File: src/rtl/shift_pkg.sv
// Shared definitions for the iterative shift/rotate sequencer: op codes,
// FSM state encoding and default sizing.
package shift_pkg;

  localparam int WIDTH_DEF = 16;
  localparam int SHW_DEF   = 4;

  localparam logic [1:0] OP_SLL = 2'b00;
  localparam logic [1:0] OP_SRL = 2'b01;
  localparam logic [1:0] OP_ROL = 2'b10;
  localparam logic [1:0] OP_ROR = 2'b11;

  typedef enum logic [1:0] {
    IDLE  = 2'b00,
    SHIFT = 2'b01,
    DONE  = 2'b10
  } state_t;

endpackage

File: src/rtl/shift_step.sv
// Combinational single-position shift/rotate step: one bit per call,
// zero fill for logical shifts, wrap-around for rotates.
module shift_step
  import shift_pkg::*;
#(
  parameter int WIDTH = WIDTH_DEF
) (
  input  logic [1:0]       op,
  input  logic [WIDTH-1:0] acc,
  output logic [WIDTH-1:0] nxt
);

  always_comb begin
    nxt = acc;
    case (op)
      OP_SLL:  nxt = {acc[WIDTH-2:0], 1'b0};
      OP_SRL:  nxt = {1'b0, acc[WIDTH-1:1]};
      OP_ROL:  nxt = {acc[WIDTH-2:0], acc[WIDTH-1]};
      OP_ROR:  nxt = {acc[0], acc[WIDTH-1:1]};
      default: nxt = acc;
    endcase
  end

endmodule

File: src/rtl/shift_seq.sv
// Handshaked iterative shifter: accepts {choice, i0, shift_by}, applies one
// bit step per clock, then presents the result until out_ready is seen.
module shift_seq
  import shift_pkg::*;
#(
  parameter int WIDTH = WIDTH_DEF,
  parameter int SHW   = SHW_DEF
) (
  input  logic             clk,
  input  logic             rst_n,
  input  logic             in_valid,
  output logic             in_ready,
  input  logic [1:0]       choice,
  input  logic [WIDTH-1:0] i0,
  input  logic [SHW-1:0]   shift_by,
  output logic             out_valid,
  input  logic             out_ready,
  output logic [WIDTH-1:0] o,
  output logic             busy
);

  // Handshake: a transfer happens on a rising edge where valid and ready are
  // both high; ready never depends combinationally on valid on either channel.
  state_t           state;
  logic [1:0]       op_q;
  logic [WIDTH-1:0] acc;
  logic [SHW-1:0]   cnt;
  logic [WIDTH-1:0] step_nxt;

  shift_step #(.WIDTH(WIDTH)) u_step (
    .op  (op_q),
    .acc (acc),
    .nxt (step_nxt)
  );

  always_ff @(posedge clk or negedge rst_n) begin
    if (!rst_n) begin
      state <= IDLE;
      op_q  <= OP_SLL;
      acc   <= '0;
      cnt   <= '0;
      o     <= '0;
    end else begin
      case (state)
        IDLE: begin
          if (in_valid) begin
            op_q <= choice;
            acc  <= i0;
            cnt  <= shift_by;
            if (shift_by == '0) begin
              o     <= i0;
              state <= DONE;
            end else begin
              state <= SHIFT;
            end
          end
        end
        SHIFT: begin
          acc <= step_nxt;
          cnt <= cnt - 1'b1;
          // The last step goes straight to o so DONE shows the final value.
          if (cnt == SHW'(1)) begin
            o     <= step_nxt;
            state <= DONE;
          end
        end
        DONE: begin
          if (out_ready) state <= IDLE;
        end
        default: state <= IDLE;
      endcase
    end
  end

  assign in_ready  = (state == IDLE);
  assign out_valid = (state == DONE);
  assign busy      = (state == SHIFT) || (state == DONE);

endmodule

File: config.mk
export PLATFORM = asap7
export DESIGN_NAME = shift_seq
export DESIGN_NICKNAME = d
export VERILOG_FILES = /design/src/rtl/shift_pkg.sv /design/src/rtl/shift_step.sv /design/src/rtl/shift_seq.sv
export SDC_FILE = /design/constraint.sdc
export NUM_CORES = 1
export LEC_CHECK = 0
export BUFFER_PORTS_ARGS = -buffer_cell BUFx2_ASAP7_75t_R
export CAP_MARGIN = 20
export CORE_ASPECT_RATIO = 1.1
export CORE_MARGIN = 0.75
export CORE_UTILIZATION = 58
export CORNER = BC
export CTS_BUF_LIST = BUFx8_ASAP7_75t_R
export CTS_CLUSTER_DIAMETER = 40
export CTS_CLUSTER_SIZE = 14
export DETAILED_ROUTE_END_ITERATION = 10
export PLACE_DENSITY = 0.83
export SYNTH_ARGS = -nofsm -noshare
export SYNTH_HDL_FRONTEND = slang
export SYNTH_SLANG_ARGS = --single-unit
File: constraint.sdc
# times in ps, capacitances in fF
create_clock -name clk -period 230 [get_ports clk]
set_input_delay 0 -clock clk [delete_from_list [all_inputs] [get_ports clk]]
set_output_delay 0 -clock clk [all_outputs]
set_load 5 [all_outputs]
Yosys cells after proc, flatten, opt, wreduce, memory -nomap -nowiden
Index checks and enable logic that the tools add are counted.
{"block": "op_classes", "eq_ne": 10, "muxes": 14, "reduce_logical": 9, "add_sub_neg": 1}
{"cell": "$mux W16", "n": 4}
{"cell": "$pmux W16 S2", "n": 2}
{"cell": "$pmux W16 S4", "n": 1}
{"cell": "$mux W2", "n": 4}
{"cell": "$pmux W4 S2", "n": 1}
{"cell": "$eq A2 B2 Y1 const B", "n": 3}
{"cell": "$pmux W2 S3", "n": 1}
{"cell": "$eq A2 B1 Y1 const B", "n": 2}
{"cell": "$eq A4 B1 Y1 const B", "n": 1}
{"cell": "$logic_not A2 Y1", "n": 2}
{"cell": "$logic_not A4 Y1", "n": 1}
{"cell": "$mux W4", "n": 1}
{"cell": "$ne A2 B1 Y1 const B", "n": 2}
{"cell": "$ne A2 B2 Y1 const B", "n": 2}
{"cell": "$reduce_and A2 Y1", "n": 2}
{"cell": "$reduce_and A4 Y1", "n": 1}
{"cell": "$sub A4 B1 Y4 const B", "n": 1}
{"cell": "$reduce_and A3 Y1", "n": 1}
{"cell": "$reduce_bool A2 Y1", "n": 1}
{"cell": "$logic_or A1 B1 Y1", "n": 1}
{"block": "totals", "output_inout_bits": 19, "in_bits": 26, "register_bits": 40}

Depth between registers and ports, before layout
Gate-level depths: netlist (run 1).
{"block": "depth", "ltp_word": 4, "depth_mapped": 6}

Hierarchy
Synthesis (run 1) repeated with hierarchy kept, for this count alone.
{"block": "hier_totals", "hier_cells": 267, "hier_area_um2": 35.736}
{"module": "shift_seq", "seq_area_each_um2": 15.163, "n_inst": 1, "area_each_um2": 32.382, "cells_per_inst": 231}
{"module": "shift_step", "seq_area_each_um2": 0.000, "n_inst": 1, "area_each_um2": 3.353, "cells_per_inst": 36}

Least setup slack after synthesis (run 1)
Ideal clock, no wire load.
{"block": "synth_timing", "path_type": "register -> register", "from": "reg cnt[0]", "to": "reg o[13]", "required_time_ps": 215.4, "setup_slack_ps": 58.2, "arrival_ps": 157.1, "stages_incl_launch_ff": 6, "path_buffers": 1, "setup_ps": 14.6, "cell_sequence": "DFFASRHQNx1 INVx1 AND5x2 BUFx6f OR3x1 OA21x2"}
{"block": "synth_between", "elab_chain_cells": 3}
{"item": "from (decl)", "line_no": "shift_seq.sv:27", "rtl": "logic [SHW-1:0] cnt;"}
{"item": "from (signal assigned)", "line_no": "shift_seq.sv:49", "rtl": "cnt <= shift_by;"}
{"item": "from (signal assigned)", "line_no": "shift_seq.sv:60", "rtl": "cnt <= cnt - 1'b1;"}
{"item": "$eq A4 B1 Y1", "line_no": "shift_seq.sv:62", "rtl": "if (cnt == SHW'(1)) begin"}
{"item": "$ne A2 B2 Y1 (no source line)"}
{"item": "$reduce_and A4 Y1 (no source line)"}
{"item": "to (signal assigned)", "line_no": "shift_seq.sv:51", "rtl": "o <= i0;"}
{"item": "to (signal assigned)", "line_no": "shift_seq.sv:63", "rtl": "o <= step_nxt;"}
{"item": "to (decl)", "line_no": "shift_seq.sv:18", "rtl": "output logic [WIDTH-1:0] o,"}
Every way passes these cells.
A chain may end at the register's enable or synchronous reset.

Worst setup path after layout (run 1)
{"block": "layout_timing", "from": "reg state[0]", "to": "reg state[1]"}
{"block": "layout_between", "elab_chain_cells": 3, "word_cells_on_any_way": 8, "cone_classes": "5 x eq/ne; 1 x mux; 2 x reduce/logical"}
{"item": "from (decl)", "line_no": "shift_seq.sv:24", "rtl": "state_t state;"}
{"item": "from (signal assigned)", "line_no": "shift_seq.sv:38", "rtl": "state <= IDLE;"}
{"item": "from (signal assigned)", "line_no": "shift_seq.sv:52", "rtl": "state <= DONE;"}
{"item": "from (signal assigned)", "line_no": "shift_seq.sv:54", "rtl": "state <= SHIFT;"}
{"item": "$eq A2 B2 Y1 (tied with other cells)", "line_no": "shift_seq.sv:44", "rtl": "case (state)"}
{"item": "$ne A2 B1 Y1 (no source line) / $ne A2 B2 Y1 (equally long branches)"}
{"item": "$reduce_and A3 Y1 (no source line)"}
Several ways; a longest one is shown, not always the timed one.

==> impl_metrics.csv, run 1 <==
group,metric,value,unit
outcome,status,"finished, final reports clean",
placed_design,dpl.hpwl,474,um
critical_path,crit_start,"state[0]",
global_routing,grtUsageTotal,10.0,%
synth,synth_flop_cell,"DFFASRHQNx1",
global_routing,overflow,0,
synth,yosysTopAreaCellShare,44.5,%
clock_network,cts_setup_buffers,0,
synth,synth_cell_types,30,
synth,syn-cell-area,34.1,um^2
power,peakVddDrop,9.03,mV
clock_network,cts-resized-gates,0,
floorplan,dieArea,84.0,um^2
clock_network,numClockSinks,40,
synth,syn-instance-count,247,
clock_network,cts_tree,"built",
critical_path,worstSetupEndpoint,"state[1]",
global_routing,grt_max_degree,40,
critical_path,cp.depth,5,
synth,async_reset_ff_share,100,%
routing,route.antenna.remaining_nets,0,
critical_path,cp_top_family,"simple AND/OR/NAND/NOR gates",
critical_path,critPathSlowestCell,"DFFASRHQNx1",
floorplan,num_io_pins,45,
clock_network,h-tree-depth,2,
clock_network,cts_buffer_depth,2,
synth,syn_area_per_cell,0.138,um^2
min_path,min_path_type,"in -> reg",
power,switching_power,0.768,mW
power,p_clk_share,10.7,%
clock_network,clk_pin_slew_worst_paths,12,ps
finish,antenna_cells,0,
timing,setup_violations,0,
critical_path,r2r_setup_slack,15,ps
timing,whs,0.0848,ps
clock_network,cts_buffers,5,
synth,synth_top_cells_by_count,"OA21x2 (49), DFFASRHQNx1 (40), INVx1 (28)",
synth,yosysTopAreaCell,"DFFASRHQNx1",
floorplan,core_area,57.1,um^2
routing,via_per_inst,6.48,
placed_design,gp_congestion,0.552,
routing,dr.pass1.iters,3,
timing,finalMaxSlewViolations,0,
synth,synth_most_common_cell,"OA21x2",
power,powerDensity,45500,nW/um^2
timing,fin_crit_sh,93.6,%
power,p_int,1.16,mW
floorplan,die_y,9.54,um
routing,wire_per_inst,1.62,um
global_routing,grt_pass1_wl,1070,um
power,combPwrFrac,58.2,%
placed_design,port_buffers,44,
finish,stdcell_area,42.4,um^2
critical_path,start_kind,"flip-flop",
routing,drt_iter0_markers,37,
power,switching_share,39.8,%
timing,rsz0062_at_grt,"no",
critical_path,crit_required,254,ps
finish,fin_util,74.3,%
finish,drive_gt1_share,42.7,%
critical_path,path_cells,"INVx2 -> AND5x2 -> NOR2x2 -> OAI21x1 -> BUFx2",
timing,finClkSkew,1.83,ps
global_routing,first_global_vias,2403,
critical_path,cp.arrival,239,ps
finish,nets,372,
critical_path,cpPeakStageDelay,63,ps
power,p_leak,21.3,nW
routing,drc,0,
routing,vias,2625,
synth,yosysSeqAreaShare,44.5,%
synth,synth_area_leaders,"DFFASRHQNx1 (44%), OA21x2 (15%), AO21x1 (6.2%)",
synth,ys_ff_latch,40,
power,power_frac_seq,31.1,%
clock_network,clk_latency,36,ps
timing,fin_crit,215,ps
critical_path,r2r_start,"state[0]",
critical_path,cp_max_fo,18,
timing,maxSlewHeadroom,60.1,%
synth,synth_warnings,1,
floorplan,num_rows,29,
timing,hold_violations,0,
critical_path,r2r_end,"state[1]",
critical_path,reg2reg_depth,5,
timing,fmax,4640,MHz
run,cap_viol_max_count,0,
timing,fin_tns_setup,0,ps
floorplan,start_util,59.7,%
finish,area_growth,24.4,%
critical_path,path_buf_inv,2,
critical_path,crit_type,"reg -> reg",
routing,routed_wl,657,um
clock_network,cts-root-buf,"BUFx8",
placed_design,placed_area,40.0,um^2
critical_path,crit_path_end_kind,"flip-flop",
timing,worst_pin_slew,128,ps
power,p_total,1.93,mW
floorplan,fp.dieW,8.81,um
-- state kept, by name, indices dropped and copies added (netlist names) --
signal / count
op_q: 2
cnt: 4
acc: 16
o: 16
state: 2
-- through the flow --
step / setup WS, ps / instances
detailed placement: 28.8 / 380
floorplan: 58.2 / 286
global route: 8.66 / 405
global placement: 30.7 / 380
finish: 14.7 / 405
CTS: 18.2 / 405
-- how the worst min path moves through the flow --
stage / from / to / slack, ps / cells after the start
global placement: out_ready / state[1] / 7 / 2
detailed placement: out_ready / state[1] / 8 / 2
CTS: choice[0] / op_q[0] / 0.2 / 4
global route: shift_by[0] / cnt[0] / 1 / 4
floorplan: rst_n / acc[0] / -17 / 0
finish: choice[0] / op_q[0] / 0.08 / 4
-- power groups by stage --
stage	Combinational (mW)	Sequential, mW	Clock [mW]
floorplan	0.968	0.588	0
global placement	1.10	0.603	0
detailed placement	1.11	0.605	0
CTS	1.12	0.599	0.208
global route	1.17	0.607	0.215
finish	1.12	0.600	0.206
-- layout make-up --
cell class / instances / area, um^2
well taps: 58 / 1.69
fillers: 316 / 14.7
inverters: 30 / 1.34
multi-input cells: 161 / 16.2
clock buffers: 6 / 1.05
clock inverters: 2 / 0.0875
tie cells: 40 / 1.75
repair buffers: 68 / 5.12
flip-flops and latches: 40 / 15.2
-- worst reg2reg max path, stage by stage (launching register included) --
cell and delay [ps]:
DFFASRHQNx1 63, INVx2 24, AND5x2 52, NOR2x2 39
OAI21x1 11, BUFx2 14
-- placed cells by master, fill, tap and decap left out --
cell and instances:
AND2x2 3, AND2x4 1, AND3x1 2, AND4x2 1, AND5x2 1, AO21x1 24, AO22x1 2, AO32x1 2
AOI211x1 1, AOI21x1 3, BUFx2 61, BUFx3 6, BUFx6f 1, BUFx8 6, DFFASRHQNx1 40, INVx1 30
INVx2 2, NAND2x1 22, NAND3x1 1, NOR2x1 7, NOR2x2 2, OA211x2 3, OA21x2 49, OAI21x1 5
OAI22x1 4, OR2x2 6, OR3x1 14, OR3x2 6, OR4x1 1, OR5x1 1, TIEHIx1 40
-- cell families after synthesis --
group	after synthesis	share of synthesized area, %
other	1	0.128
flip-flops	40	44.5
AND/OR/NAND/NOR	68	19.2
buffers and inverters	45	7.87
AO/OA/AOI/OAI	93	28.3
-- layer usage --
layer / global-route usage [%] / up-vias / routed length (um)
M1: - / 992 / -
M2: 22.0 / 1409 / 222
M3: 21.4 / 192 / 340
M4: 2.66 / 32 / 76
M5: 2.51 / 0 / 18
M6: 0 / 0 / 0
M7: 0 / - / 0
-- what timing repair did --
action | in CTS | in global routing
endpoints found under the hold margin | 49 | 0
endpoints found under the setup margin | 0 | 0
hold buffers | 17 | 0
No activity file was read; power rests on OpenSTA's default activity.
==> run 2: changes to the inputs <==
- RECOVER_POWER: default -> 100
==> impl_metrics.csv, run 2 (synthesis results as in run 1) <==
group,metric,value,unit
outcome,status,"finished, final reports clean",
finish,layout.cells.most_common,"BUFx2",
routing,routed_wl,657,um
global_routing,grtUsagem4,2.66,%
min_path,min_path_type,"in -> reg",
power,powerDensity,45500,nW/um^2
global_routing,grt_util_m2,22.0,%
finish,area_growth,24.1,%
routing,via_per_inst,6.48,
finish,nets,372,
floorplan,core_area,57.1,um^2
placed_design,dpl.hpwl,474,um
global_routing,m3_usage,21.4,%
clock_network,clk_latency,36,ps
floorplan,num_rows,29,
critical_path,cp.arrival,242,ps
critical_path,cp_max_fo,27,
floorplan,start_util,59.7,%
finish,drive_gt1_share,42.7,%
routing,wire_per_inst,1.62,um
global_routing,first_global_vias,2403,
placed_design,gp_congestion,0.552,
global_routing,overflow,0,
routing,drc,0,
critical_path,critPathSlowestCell,"DFFASRHQNx1",
global_routing,grt_pass1_wl,1070,um
routing,drt_iter0_markers,37,
floorplan,die_y,9.54,um
finish,stdcell_area,42.3,um^2
timing,finClkSkew,1.83,ps
routing,dr.pass1.iters,3,
timing,fin_crit,220,ps
critical_path,path_cells,"BUFx2 -> AO21x1 -> BUFx3 -> NAND2x1 -> OA21x2",
critical_path,crit_required,253,ps
power,peakVddDrop,9.00,mV
clock_network,numClockSinks,40,
critical_path,cpPeakStageDelay,63,ps
placed_design,port_buffers,44,
global_routing,grt_max_degree,40,
clock_network,clk_pin_slew_worst_paths,12,ps
global_routing,grt.busiest_layer,"M2",
critical_path,crit_path_end_kind,"flip-flop",
finish,layout_common_cells,"BUFx2 (63), OA21x2 (49), DFFASRHQNx1 (40), TIEHIx1 (40), INVx1 (30)",
timing,fin_crit_sh,95.5,%
timing,fmax,4550,MHz
run,cap_viol_max_count,0,
critical_path,start_kind,"flip-flop",
critical_path,crit_type,"reg -> reg",
clock_network,h-tree-depth,2,
floorplan,fp.dieW,8.81,um
power,p_total,1.93,mW
timing,rsz0062_at_grt,"no",
timing,worst_pin_slew,128,ps
timing,fin_tns_setup,0,ps
timing,hold_violations,0,
timing,setup_violations,0,
finish,fillerInstances,316,
clock_network,cts-root-buf,"BUFx8",
finish,antenna_cells,0,
floorplan,dieArea,84.0,um^2
timing,finalMaxSlewViolations,0,
floorplan,num_io_pins,45,
routing,route.antenna.remaining_nets,0,
finish,reg_top3,"acc (16), o (16), cnt (4)",
clock_network,cts_buffers,5,
clock_network,cts_buffer_depth,2,
timing,maxSlewHeadroom,60.1,%
power,p_leak,21.2,nW
global_routing,grtUsageTotal,10.0,%
routing,vias,2624,
placed_design,placed_area,40.0,um^2
clock_network,cts_tree,"built",
==> run 2: cell type report <==
| cell class | instances | area [um^2] | share of cell area, % |
|---|---|---|---|
| inverter | 30 | 1.34 | 3.17 |
| tie | 40 | 1.75 | 4.14 |
| clock inverter | 2 | 0.0875 | 0.207 |
| timing repair buffer | 68 | 5.03 | 11.9 |
| sequential | 40 | 15.2 | 35.8 |
| clock buffer | 6 | 1.05 | 2.48 |
| tap | 58 | 1.69 | 4.00 |
| multi-input combinational | 161 | 16.2 | 38.3 |
==> run 2: where the power goes <==
group | total (mW) | switching [mW] | internal [mW]
Combinational | 1.12 | 0.563 | 0.557
Clock | 0.206 | 0.0863 | 0.120
Sequential | 0.600 | 0.118 | 0.482
==> run 2: per-stage QoR <==
step	std cells	setup WS (ps)	utilization (%)	hold slack [ps]
3_3_place_gp	380	30.7	70.1	7.31
4_1_cts	405	18.2	74.3	0.192
2_1_floorplan	286	58.2	-	-16.9
5_1_grt	405	5.44	74.1	1.29
3_5_place_dp	380	28.8	70.1	7.69
6_report	405	10.3	74.1	0.0835
==> run 2: final timing paths <==
| kind | start | endpoint | slack [ps] | depth (start not counted) |
|---|---|---|---|---|
| worst max-delay path | state[0] | acc[3] | 10 | 5 |
| worst min-delay path | choice[0] | op_q[0] | 0.08 | 4 |
| worst max register to register | state[0] | acc[3] | 10 | 5 |
| worst min register to register | o[0] | o[0] | 39 | 1 |
| max in group asynchronous | rst_n | acc[9] | 168 | 4 |
| min in group asynchronous | rst_n | acc[10] | 10 | 3 |
==> run 2: worst max-delay path: cells and delay by family (launching register included) <==
family                 cells  cell delay, ps
DFF                        1              63
and+or+nand+nor            1              16
AOI/OAI and AO/OA          2              46
buffers and inverters      2              73
==> run 2: what timing repair did <==
item                                   in CTS  in global routing
endpoints found under the hold margin      49                  0
hold buffers                               17                  0
setup buffers                               0                  0
resized for setup                           0                  0
==> run 2: per-layer routing <==
layer / part of all wire (%) / vias up / routed length (um)
M4: 12 / 32 / 76
M1: - / 992 / -
M2: 34 / 1408 / 221
M6: 0 / 0 / 0
M3: 52 / 192 / 340
M5: 2.7 / 0 / 18
M7: 0 / - / 0
==> run 3: changes to the inputs <==
- CORE_MARGIN: 0.75 -> default
==> impl_metrics.csv, run 3 (synthesis results as in run 1) <==
group,metric,value,unit
finish,layout.cells.most_common,"BUFx2",
global_routing,grt_pass1_wl,1140,um
power,p_total,1.93,mW
critical_path,crit_type,"reg -> reg",
finish,antenna_cells,0,
routing,route.antenna.remaining_nets,0,
critical_path,cp.arrival,235,ps
power,p_leak,21.2,nW
routing,wl_m4,82,um
routing,m2_length,232,um
finish,nets,374,
finish,fillerInstances,311,
timing,maxSlewHeadroom,60.1,%
clock_network,cts_setup_buffers,0,
finish,drive_gt1_share,43.3,%
clock_network,clk_latency,37,ps
global_routing,grtUsageTotal,9.65,%
placed_design,placed_area,39.9,um^2
routing,drt_iter0_markers,46,
finish,stdcell_area,42.4,um^2
timing,rsz0062_at_grt,"no",
clock_network,cts_buffer_depth,2,
placed_design,placedCellCount,379,
outcome,status,"finished, final reports clean",
clock_network,cts_buffers,5,
critical_path,crit_path_end_kind,"flip-flop",
floorplan,num_rows,29,
routing,wire_per_inst,1.73,um
finish,area_growth,24.4,%
timing,worst_pin_slew,128,ps
finish,layout_common_cells,"BUFx2 (67), OA21x2 (49), DFFASRHQNx1 (40), TIEHIx1 (40), INVx1 (29)",
floorplan,dieArea,93.5,um^2
floorplan,core_area,56.7,um^2
timing,fin_tns_setup,0,ps
clock_network,h-tree-depth,2,
timing,finClkSkew,2.22,ps
timing,finalMaxSlewViolations,0,
floorplan,start_util,60.2,%
critical_path,r2r_setup_slack,19,ps
global_routing,first_global_vias,2470,
critical_path,r2r_start,"state[0]",
timing,fin_crit,211,ps
floorplan,die_y,10.0,um
critical_path,start_kind,"flip-flop",
run,cap_viol_max_count,0,
timing,fin_crit_sh,91.6,%
finish,multi_input_area,16.2,um^2
routing,vias,2610,
power,powerDensity,45500,nW/um^2
timing,hold_violations,0,
critical_path,reg2reg_depth,5,
floorplan,fp.dieW,9.31,um
routing,drc,0,
critical_path,cp_max_fo,18,
min_path,hold_depth,4,
timing,setup_violations,0,
floorplan,num_io_pins,45,
global_routing,grt_util_m2,20.3,%
clock_network,numClockSinks,40,
min_path,min-delay-start,"i0[7]",
global_routing,grt.busiest_layer,"M2",
global_routing,grt_max_degree,38,
timing,fmax,4750,MHz
clock_network,cts-root-buf,"BUFx8",
min_path,min_path_type,"in -> reg",
routing,routed_wl,705,um
placed_design,gp_congestion,0.539,
critical_path,r2r_end,"state[1]",
min_path,hold-path-endpoint,"o[7]",
finish,reg_top3,"acc (16), o (16), cnt (4)",
clock_network,cts_tree,"built",
global_routing,m3_usage,19.8,%
routing,routed-wl-m3,359,um
clock_network,clk_pin_slew_worst_paths,12,ps
finish,seq_area,15.2,um^2
global_routing,grtUsagem4,3.40,%
finish,stdcell_count,407,
routing,dr.pass1.iters,4,
global_routing,overflow,0,
clock_network,cts-resized-gates,0,
placed_design,port_buffers,44,
power,peakVddDrop,8.74,mV
critical_path,crit_required,254,ps
placed_design,dpl.hpwl,497,um
clock_network,holdBufCountCts,20,
routing,via_per_inst,6.41,
[run 3: layout make-up]
class	count	share of cell area (%)
Tap cell	58	3.99
Clock inverter	3	0.413
Tie cell	40	4.13
Clock buffer	5	2.06
Inverter	30	3.16
Multi-Input combinational cell	161	38.2
Timing Repair Buffer	70	12.3
Sequential cell	40	35.8
[run 3: worst max-delay path by stage]
| stage | slack, ps | startpoint | endpoint |
|---|---|---|---|
| after floorplan | 58 | cnt[0] | o[13] |
| after global placement | 35 | state[0] | o[10] |
| after detailed placement | 33 | state[0] | o[9] |
| after CTS | 22 | state[0] | state[1] |
| after global routing | 13 | state[0] | state[1] |
| final | 19 | state[0] | state[1] |
[run 3: worst max-delay path, cell delays in order (launching register included)]
cell         delay (ps)
DFFASRHQNx1          59
INVx2                22
AND5x2               52
NOR2x2               35
OAI21x1              10
BUFx2                14
[run 3: power by group]
part           internal [mW]  total (mW)  switching, mW
Clock                  0.103       0.195         0.0917
Sequential             0.482       0.603          0.121
Combinational          0.563        1.13          0.570
[run 3: through the flow]
step                      hold slack, ps  utilization [%]  worst slack (ps)
after floorplan                    -16.9                -              58.2
after global placement              8.27             70.5              34.8
after detailed placement            8.38             70.5              32.7
after CTS                           1.80             74.9              21.8
after global routing                1.42             74.8              13.2
final                               2.01             74.8              19.3
[run 3: per-layer routing]
metal / share of wire, % / up-vias
M6: 0 / 0
M2: 33 / 1401
M5: 4.3 / 0
M7: 0 / -
M3: 51 / 179
M1: - / 996
M4: 12 / 34
